**src/rtl/mcpu_pkg.sv**
```systemverilog
`default_nettype none
// ============================================================================
// Module      : mcpu_pkg
// Description : Shared opcodes, state encoding and datapath select constants
//               for the multi-cycle CPU control unit.
// Revision    : 1.0 - initial release
// ============================================================================
package mcpu_pkg;

    localparam int c_opW     = 6;
    localparam int c_aluOpW  = 3;

    localparam logic [c_opW-1:0] c_opAdd  = 6'b000000;
    localparam logic [c_opW-1:0] c_opAddi = 6'b000001;
    localparam logic [c_opW-1:0] c_opSub  = 6'b000010;
    localparam logic [c_opW-1:0] c_opOri  = 6'b010000;
    localparam logic [c_opW-1:0] c_opAnd  = 6'b010001;
    localparam logic [c_opW-1:0] c_opOr   = 6'b010010;
    localparam logic [c_opW-1:0] c_opSw   = 6'b100110;
    localparam logic [c_opW-1:0] c_opLw   = 6'b100111;
    localparam logic [c_opW-1:0] c_opBeq  = 6'b110000;
    localparam logic [c_opW-1:0] c_opJ    = 6'b111000;
    localparam logic [c_opW-1:0] c_opHalt = 6'b111111;

    typedef enum logic [3:0] {
        ST_IF     = 4'b0000,
        ST_ID     = 4'b0001,
        ST_EXE_AL = 4'b0010,
        ST_EXE_BR = 4'b0011,
        ST_EXE_MA = 4'b0100,
        ST_MEM    = 4'b0101,
        ST_WB_AL  = 4'b0110,
        ST_WB_LD  = 4'b0111,
        ST_HALT   = 4'b1000
    } state_t;

    localparam logic [c_aluOpW-1:0] c_aluAdd = 3'b000;
    localparam logic [c_aluOpW-1:0] c_aluSub = 3'b001;
    localparam logic [c_aluOpW-1:0] c_aluOr  = 3'b011;
    localparam logic [c_aluOpW-1:0] c_aluAnd = 3'b100;

    localparam logic [1:0] c_pcNext   = 2'b00;
    localparam logic [1:0] c_pcBranch = 2'b01;
    localparam logic [1:0] c_pcJump   = 2'b10;

endpackage
`default_nettype wire

```
**src/rtl/mcu_op_decode.sv**
```systemverilog
`default_nettype none
// ============================================================================
// Module      : mcu_op_decode
// Description : Combinational opcode decoder producing the static datapath
//               fields and a legality flag.
// Revision    : 1.0 - initial release
// ============================================================================
module mcu_op_decode
    import mcpu_pkg::*;
#(
    parameter int OPW    = 6,
    parameter int ALUOPW = 3
)
(
    input  logic [OPW-1:0]    i_op,
    output logic [ALUOPW-1:0] o_aluOp,
    output logic              o_aluSrcB,
    output logic              o_regOut,
    output logic              o_extSel,
    output logic              o_legal
);

    always_comb begin
        o_aluOp   = c_aluAdd;
        o_aluSrcB = 1'b0;
        o_regOut  = 1'b0;
        o_extSel  = 1'b1;
        o_legal   = 1'b1;
        case (i_op)
            c_opAdd:  o_regOut = 1'b1;
            c_opAddi: o_aluSrcB = 1'b1;
            c_opSub: begin
                o_aluOp  = c_aluSub;
                o_regOut = 1'b1;
            end
            c_opOri: begin
                o_aluOp   = c_aluOr;
                o_aluSrcB = 1'b1;
                o_extSel  = 1'b0;
            end
            c_opAnd: begin
                o_aluOp  = c_aluAnd;
                o_regOut = 1'b1;
            end
            c_opOr: begin
                o_aluOp  = c_aluOr;
                o_regOut = 1'b1;
            end
            c_opSw, c_opLw: o_aluSrcB = 1'b1;
            c_opBeq:  o_aluOp = c_aluSub;
            c_opJ, c_opHalt: ;
            default:  o_legal = 1'b0;
        endcase
    end

endmodule
`default_nettype wire

```
**src/rtl/multi_cycle_control_unit.sv**
```systemverilog
`default_nettype none
// ============================================================================
// Module      : multi_cycle_control_unit
// Description : IF/ID/EXE/MEM/WB sequencer driving the datapath enables and
//               mux selects of a multi-cycle CPU.
// Revision    : 1.0 - initial release
// ============================================================================
module multi_cycle_control_unit
    import mcpu_pkg::*;
#(
    parameter int OPW    = 6,
    parameter int ALUOPW = 3
)
(
    input  logic              clk,
    input  logic              reset,
    input  logic [OPW-1:0]    opcode,
    input  logic              zero,
    output logic              PCWre,
    output logic              InsMemRW,
    output logic              IRWre,
    output logic              ExtSel,
    output logic              RegOut,
    output logic              RegWre,
    output logic [ALUOPW-1:0] ALUOp,
    output logic              ALUSrcB,
    output logic              ALUM2Reg,
    output logic [1:0]        PCSrc,
    output logic              DataMemRW,
    output logic [3:0]        state,
    output logic              halted,
    output logic              illegal_op
);

    state_t             r_state;
    logic [OPW-1:0]     r_opQ;
    logic               r_illegal;

    logic [OPW-1:0]     w_decOp;
    logic [ALUOPW-1:0]  w_decAluOp;
    logic               w_decAluSrcB;
    logic               w_decRegOut;
    logic               w_decExtSel;
    logic               w_decLegal;
    logic               w_inExec;
    logic               w_pcWre;
    logic               w_irWre;
    logic               w_regWre;
    logic               w_dataMemRW;

    // In ID the live opcode needs a legality verdict; everywhere else only
    // the captured opcode matters, so one decoder serves both.
    assign w_decOp = (r_state == ST_ID) ? opcode : r_opQ;

    mcu_op_decode #(
        .OPW    (OPW),
        .ALUOPW (ALUOPW)
    ) u_opDecode (
        .i_op      (w_decOp),
        .o_aluOp   (w_decAluOp),
        .o_aluSrcB (w_decAluSrcB),
        .o_regOut  (w_decRegOut),
        .o_extSel  (w_decExtSel),
        .o_legal   (w_decLegal)
    );

    always_ff @(posedge clk) begin
        if (reset) begin
            r_state   <= ST_IF;
            r_opQ     <= '0;
            r_illegal <= 1'b0;
        end else begin
            case (r_state)
                ST_IF: r_state <= ST_ID;
                ST_ID: begin
                    r_opQ <= opcode;
                    if (!w_decLegal) begin
                        r_illegal <= 1'b1;
                        r_state   <= ST_HALT;
                    end else if (opcode == c_opJ) begin
                        r_state <= ST_IF;
                    end else if (opcode == c_opHalt) begin
                        r_state <= ST_HALT;
                    end else if (opcode == c_opBeq) begin
                        r_state <= ST_EXE_BR;
                    end else if (opcode == c_opLw || opcode == c_opSw) begin
                        r_state <= ST_EXE_MA;
                    end else begin
                        r_state <= ST_EXE_AL;
                    end
                end
                ST_EXE_AL: r_state <= ST_WB_AL;
                ST_EXE_BR: r_state <= ST_IF;
                ST_EXE_MA: r_state <= ST_MEM;
                ST_MEM:    r_state <= (r_opQ == c_opLw) ? ST_WB_LD : ST_IF;
                ST_WB_AL:  r_state <= ST_IF;
                ST_WB_LD:  r_state <= ST_IF;
                ST_HALT:   r_state <= ST_HALT;
                default:   r_state <= ST_IF;
            endcase
        end
    end

    always_comb begin
        w_pcWre     = 1'b0;
        w_irWre     = 1'b0;
        w_regWre    = 1'b0;
        w_dataMemRW = 1'b0;
        InsMemRW    = 1'b0;
        ALUM2Reg    = 1'b0;
        PCSrc       = c_pcNext;
        case (r_state)
            ST_IF: begin
                InsMemRW = 1'b1;
                w_irWre  = 1'b1;
            end
            ST_ID: begin
                if (opcode == c_opJ) begin
                    w_pcWre = 1'b1;
                    PCSrc   = c_pcJump;
                end
            end
            ST_EXE_BR: begin
                w_pcWre = 1'b1;
                PCSrc   = zero ? c_pcBranch : c_pcNext;
            end
            ST_MEM: begin
                if (r_opQ == c_opSw) begin
                    w_dataMemRW = 1'b1;
                    w_pcWre     = 1'b1;
                end
            end
            ST_WB_AL: begin
                w_regWre = 1'b1;
                w_pcWre  = 1'b1;
            end
            ST_WB_LD: begin
                w_regWre = 1'b1;
                ALUM2Reg = 1'b1;
                w_pcWre  = 1'b1;
            end
            default: ;
        endcase
    end

    assign w_inExec = (r_state == ST_EXE_AL) || (r_state == ST_EXE_BR) ||
                      (r_state == ST_EXE_MA) || (r_state == ST_MEM)    ||
                      (r_state == ST_WB_AL)  || (r_state == ST_WB_LD);

    // State-changing enables are killed combinationally so an aborted
    // instruction cannot commit anything in the reset cycle.
    assign PCWre     = w_pcWre     & ~reset;
    assign IRWre     = w_irWre     & ~reset;
    assign RegWre    = w_regWre    & ~reset;
    assign DataMemRW = w_dataMemRW & ~reset;

    assign ALUOp      = w_inExec ? w_decAluOp   : c_aluAdd;
    assign ALUSrcB    = w_inExec ? w_decAluSrcB : 1'b0;
    assign RegOut     = w_inExec ? w_decRegOut  : 1'b0;
    assign ExtSel     = w_inExec ? w_decExtSel  : 1'b1;

    assign state      = r_state;
    assign halted     = (r_state == ST_HALT);
    assign illegal_op = r_illegal;

endmodule
`default_nettype wire
```
**config.mk**
```make
export PLATFORM = ihp-sg13g2
export DESIGN_NAME = multi_cycle_control_unit
export DESIGN_NICKNAME = d
export VERILOG_FILES = /design/src/rtl/mcpu_pkg.sv /design/src/rtl/mcu_op_decode.sv /design/src/rtl/multi_cycle_control_unit.sv
export SDC_FILE = /design/constraint.sdc
export NUM_CORES = 1
export LEC_CHECK = 0
export BUFFER_PORTS_ARGS = -buffer_cell sg13g2_buf_4
export CAP_MARGIN = 10
export CORE_AREA = 18 18 81 84
export DETAILED_ROUTE_END_ITERATION = 10
export DIE_AREA = 0 0 99 102
export PLACE_DENSITY_LB_ADDON = 0.1
export RECOVER_POWER = 25
export REMOVE_ABC_BUFFERS = 1
export SYNTH_ARGS = -nofsm -noshare
export SYNTH_HDL_FRONTEND = slang
export SYNTH_SLANG_ARGS = --single-unit
```
**constraint.sdc**
```tcl
create_clock -name clk -period 3.35 [get_ports clk]
set_input_delay 0.5025 -clock clk [delete_from_list [all_inputs] [get_ports clk]]
set_output_delay 0.5025 -clock clk [all_outputs]
set_load 0.01 [all_outputs]
```
==> run summary, run 1 <==
Status = completed
Synth area leader = dfrbpq_1
WS Path Type = reg -> out
Commonest cells post-synth = 14 x a21oi_1, 14 x nand2_1, 11 x dfrbpq_1
Post-DP HPWL = 3390 um
Largest net degree at the start of global routing = 9
Die Height = 102 um
Max-fanout violation count = 0
Synth Instances = 127
Gr usage total = 6.08%
Final setup fails = 0
Clock transition at path regs = 0.07 ns
Worst rel slew slack = 88.7%
Top Ports = 29
Post-synthesis sequential area ratio = 32.5%
Max-cap violation count = 0
Worst Tran Pin Value = 0.284 ns
Grt ovf = 0
CTS Root Cell = buf_2
Nets = 180
Worst clock skew = 0.000339 ns
Final count of pins violating max slew = 0
Vias in the first global route = 1049
RSZ-0062 raised after global routing = false
Final hold violation count = 0
Top cell type's share of synthesized area = 32.5%
WP data required = 2.85 ns
Crit start category = flip-flop
Vias/cell = 6.39
Worst reg2reg setup slack = 2.02 ns
Crit. End Element = output pin
Final Critical Period = 2.07 ns
Pre-antenna DRT Iters = 4
Critical path arrival = 1.57 ns
Hold Path Class = reg -> reg
Routed length per instance = 24.4 um
Fmax = 0.483 GHz
Initial Util = 41.3%
Unique cell type count in the Yosys netlist = 28
Post-CTS setup buffer count = 0
Fillers = 256
Vias = 1087
Hold WS = 0.296 ns
CTS resizes = 0
Die W = 99 um
DIE AREA = 10100 sq um
Top cells by area, synth = dfrbpq_1 33%, a21oi_1 7.7%, nand2_1 6.1%
Cell row count = 17
Maximum vdd drop = 0.00198 V
Netlist area before placement = 1660 sq um
Starting DRT DRC Count = 129
Detailed-route wire length = 4150 um
Clock sink total = 11
Count of input and output buffers = 28
YS warnings = 1
CTS Hold Bufs = 0
Core footprint = 4010 sq um
Period utilization = 61.8%
Primary FF master, synth = dfrbpq_1
H-tree depth = 1
Seq cells post-synth = 11
Later-pin clock latency in the skew report = 0.17 ns
Share of layout cells above drive strength 1 = 18.2%
Clock buffer depth = 2
Tap cells = 0
Gpl congestion = 0.510
ANT nets after route = 0
Diodes inserted = 0
Residual DRC = 0
CTS tree = done
Syn_area_per_cell = 13.0 sq um
Setup_tns = 0 ns
Critical Path Fanout Max = 7
P per Cell Area = 186 nW/um^2
P&R area growth vs syn = 30.0%
Global-route wire length before repair = 6750 um
TritonCTS buffer count = 3
LEAKAGE = 122 nW
Initial antenna violation count = 0
[where the power goes]
group | total [W] | switching (W) | internal (W)
Clock | 0.0000498 | 0.0000309 | 0.0000189
Combinational | 0.000137 | 0.0000741 | 0.0000624
Sequential | 0.000214 | 0.0000133 | 0.000201
[sequential cells by signal, summed over array words and instances (netlist names)]
register,flops
r_opQ,6
state,4
illegal_op,1
[path summary, 6_finish.rpt]
path | start | cells after the start | endpoint
max | state[2] | 7 | ALUSrcB
min | illegal_op | 2 | illegal_op
max reg2reg | state[0] | 5 | state[3]
min reg2reg | illegal_op | 2 | illegal_op
[area by class of cell]
class                      instances  area (sq um)  area share (%)
timing repair buffer              31           428            19.9
clock inverter                     1          5.44           0.253
clock buffer                       3          27.2            1.26
tie                               11          79.8            3.71
multi-input combinational        106          1040            48.1
sequential                        11           539            25.0
inverter                           7          38.1            1.77
[stage by stage]
stage | utilization [%] | cell area (sq um) | worst slack (ns) | total power, W | cells
final | 53.7 | 2150 | 1.28 | 0.000401 | 170
after global routing | 53.7 | 2150 | 1.12 | 0.000427 | 170
after CTS | 53.8 | 2160 | 1.28 | 0.000405 | 170
after detailed placement | 53.0 | 2120 | 1.49 | 0.000356 | 166
after global placement | 53.0 | 2120 | 1.53 | 0.000355 | 166
after floorplan | - | 1700 | 1.74 | 0.000298 | 135
[worst max-delay path, cell delays in order, from the launching register on]
cell      delay (ns)
dfrbpq_1        0.26
or2_1           0.19
nor2_2          0.12
buf_1           0.18
mux2_1          0.22
nand3b_1        0.11
a221oi_1        0.18
buf_4           0.14
[cell usage in the layout, fill, tap and decap left out, types with 6 or more instances in the layout]
master,netlist,final
nor3_1,9,9
inv_1,7,8
nor2_1,8,8
and2_1,8,8
nand2_1,14,14
nand3_1,8,8
a21oi_1,14,14
o21ai_1,6,6
tiehi,1,11
buf_4,0,25
dfrbpq_1,11,11
[layer usage]
layer	global-route usage (%)	wire length [um]	vias up
Metal5	0	0	-
Metal4	0.0470	294	0
Metal3	8.03	1600	47
Metal2	17.2	2250	501
Metal1	-	-	539
[cell families after synthesis]
| group | count (synthesis) | share of synthesized area, % |
|---|---|---|
| AND/OR/NAND/NOR | 77 | 43.9 |
| AO/OA/AOI/OAI | 26 | 15.8 |
| multiplexers | 2 | 2.19 |
| buffers and inverters | 9 | 4.27 |
| other | 1 | 0.438 |
| flip-flops | 11 | 32.5 |
| XOR/XNOR | 1 | 0.876 |
(Power assumes the default switching activity.)
==> inputs of run 2 (changes only) <==
- clock period: 3.35 -> 1.8 ns (I/O delays scaled with it)
==> run 2 against run 1 <==
  * Clock skew up 0.0043 ns
  * Non-clock buffer count up 8
  * Cell count up 4.7%
  * Register-to-register slack worse by 1.5 ns
  * Sequential cell count unchanged
  * Clock power up 93%
  * Critical endpoint is now RegOut
==> run summary, run 2 (synthesis results as in run 1) <==
Tap cells = 0
Clock sink total = 11
P&R area growth vs syn = 33.6%
Clock transition at path regs = 0.08 ns
DIE AREA = 10100 sq um
Critical path arrival = 1.38 ns
# placed instances = 166
Top Ports = 29
Hold Path Depth = 2
Die Height = 102 um
Status = completed
Pre-antenna DRT Iters = 4
Clock share of power = 12.6%
WP data required = 1.53 ns
Routed length per instance = 23.2 um
Post-route insts no fill = 178
Starting DRT DRC Count = 131
Worst rel slew slack = 91.5%
Crit. End Element = output pin
Crit path launch = state[3]
CTS tree = done
Hold Path Class = in -> reg
TritonCTS buffer count = 3
ANT nets after route = 0
CTS Hold Bufs = 0
Max-cap violation count = 0
Initial antenna violation count = 0
Largest net degree at the start of global routing = 9
Final count of pins violating max slew = 0
Gpl congestion = 0.505
Reg-to-Reg Start = state[3]
Later-pin clock latency in the skew report = 0.18 ns
Reg-to-Reg End = state[3]
Worst clock skew = 0.00459 ns
Core footprint = 4010 sq um
Cell row count = 17
Worst Tran Pin Value = 0.212 ns
Vias in the first global route = 981
Critical Path Fanout Max = 7
Sw Ratio = 30.1%
LEAKAGE = 123 nW
Sw Pwr = 0.000230 W
Register share of total power = 52.4%
Most flops, register = r_opQ
Vias = 1100
Grt ovf = 0
Global-route wire length before repair = 6610 um
Period utilization = 91.6%
Logic pwr share = 35.1%
P per Cell Area = 345 nW/um^2
Detailed-route wire length = 4140 um
Diodes inserted = 0
Initial Util = 41.3%
Commonest non-fill, non-tap cell in the layout = buf_4
Fmax = 0.607 GHz
Worst reg2reg setup slack = 0.57 ns
Layout Utilization = 55.2%
Crit start category = flip-flop
CTS Root Cell = buf_2
Post-DP HPWL = 3350 um
Final Critical Period = 1.65 ns
H-tree depth = 1
Share of layout cells above drive strength 1 = 19.1%
Count of input and output buffers = 28
Final hold violation count = 0
Gr usage total = 5.88%
Worst r2r path cells = 8
Residual DRC = 0
Hold path start = reset
Max FFs per register = 6
WS Path Type = reg -> out
Crit path to = RegOut
Nets = 188
Die W = 99 um
Vias/cell = 6.18
Most frequent cells in the layout = 25 x buf_4, 14 x a21oi_1, 13 x nand2_1, 12 x buf_1, 11 x tiehi
Max-fanout violation count = 0
Final setup fails = 0
Clock buffer depth = 2
Internal power = 0.000535 W
Maximum vdd drop = 0.00271 V
run 2: worst min-delay path by stage:
stage | end
after detailed placement | illegal_op
after floorplan | illegal_op
after global routing | r_opQ[3]
final | r_opQ[3]
after CTS | r_opQ[2]
after global placement | illegal_op
run 2: cell type report:
type,instances,area [sq um]
Fill cell,235,1800
Multi-Input combinational cell,106,1040
Sequential cell,11,541
Timing Repair Buffer,39,479
Tie cell,11,79.8
Inverter,7,38.1
Clock buffer,3,27.2
Clock inverter,1,5.44
run 2: power by group through the flow:
| stage | logic, W | registers (W) | clock network [W] |
|---|---|---|---|
| after floorplan | 0.000149 | 0.000406 | 0 |
| after global placement | 0.000252 | 0.000409 | 0 |
| after detailed placement | 0.000253 | 0.000408 | 0 |
| after CTS | 0.000254 | 0.000401 | 0.0000986 |
| after global routing | 0.000293 | 0.000404 | 0.000111 |
| final | 0.000268 | 0.000400 | 0.0000961 |
run 2: timing repair:
item / CTS / global route
setup buffers: 0 / 8
resized for setup: 0 / 2
endpoints found under the setup margin: 0 / 4
hold endpoints to repair: 0 / 0
run 2: layer usage:
| layer | vias to the layer above | GRT usage [%] | wire length, um |
|---|---|---|---|
| Metal4 | 0 | 0 | 251 |
| Metal2 | 489 | 16.5 | 2300 |
| Metal5 | - | 0 | 0 |
| Metal1 | 558 | - | - |
| Metal3 | 53 | 7.95 | 1590 |
run 2: critical path: stages (launching register included):
cell	delay [ns]
dfrbpq_1	0.23
buf_1	0.13
nor2b_2	0.14
nand3_1	0.16
a221oi_1	0.19
xnor2_1	0.14
and2_1	0.11
buf_4	0.09
run 2: through the flow:
stage / instance area (sq um) / total power (W) / hold WS, ns / setup slack [ns] / setup TNS (ns)
after global placement: 2120 / 0.000661 / 0.285 / 0.260 / 0
after floorplan: 1700 / 0.000555 / 0.288 / 0.458 / 0
after global routing: 2210 / 0.000809 / 0.229 / -0.0242 / -0.0242
after CTS: 2160 / 0.000754 / 0.244 / 0.107 / 0
final: 2210 / 0.000765 / 0.245 / 0.152 / 0
after detailed placement: 2120 / 0.000661 / 0.289 / 0.336 / 0
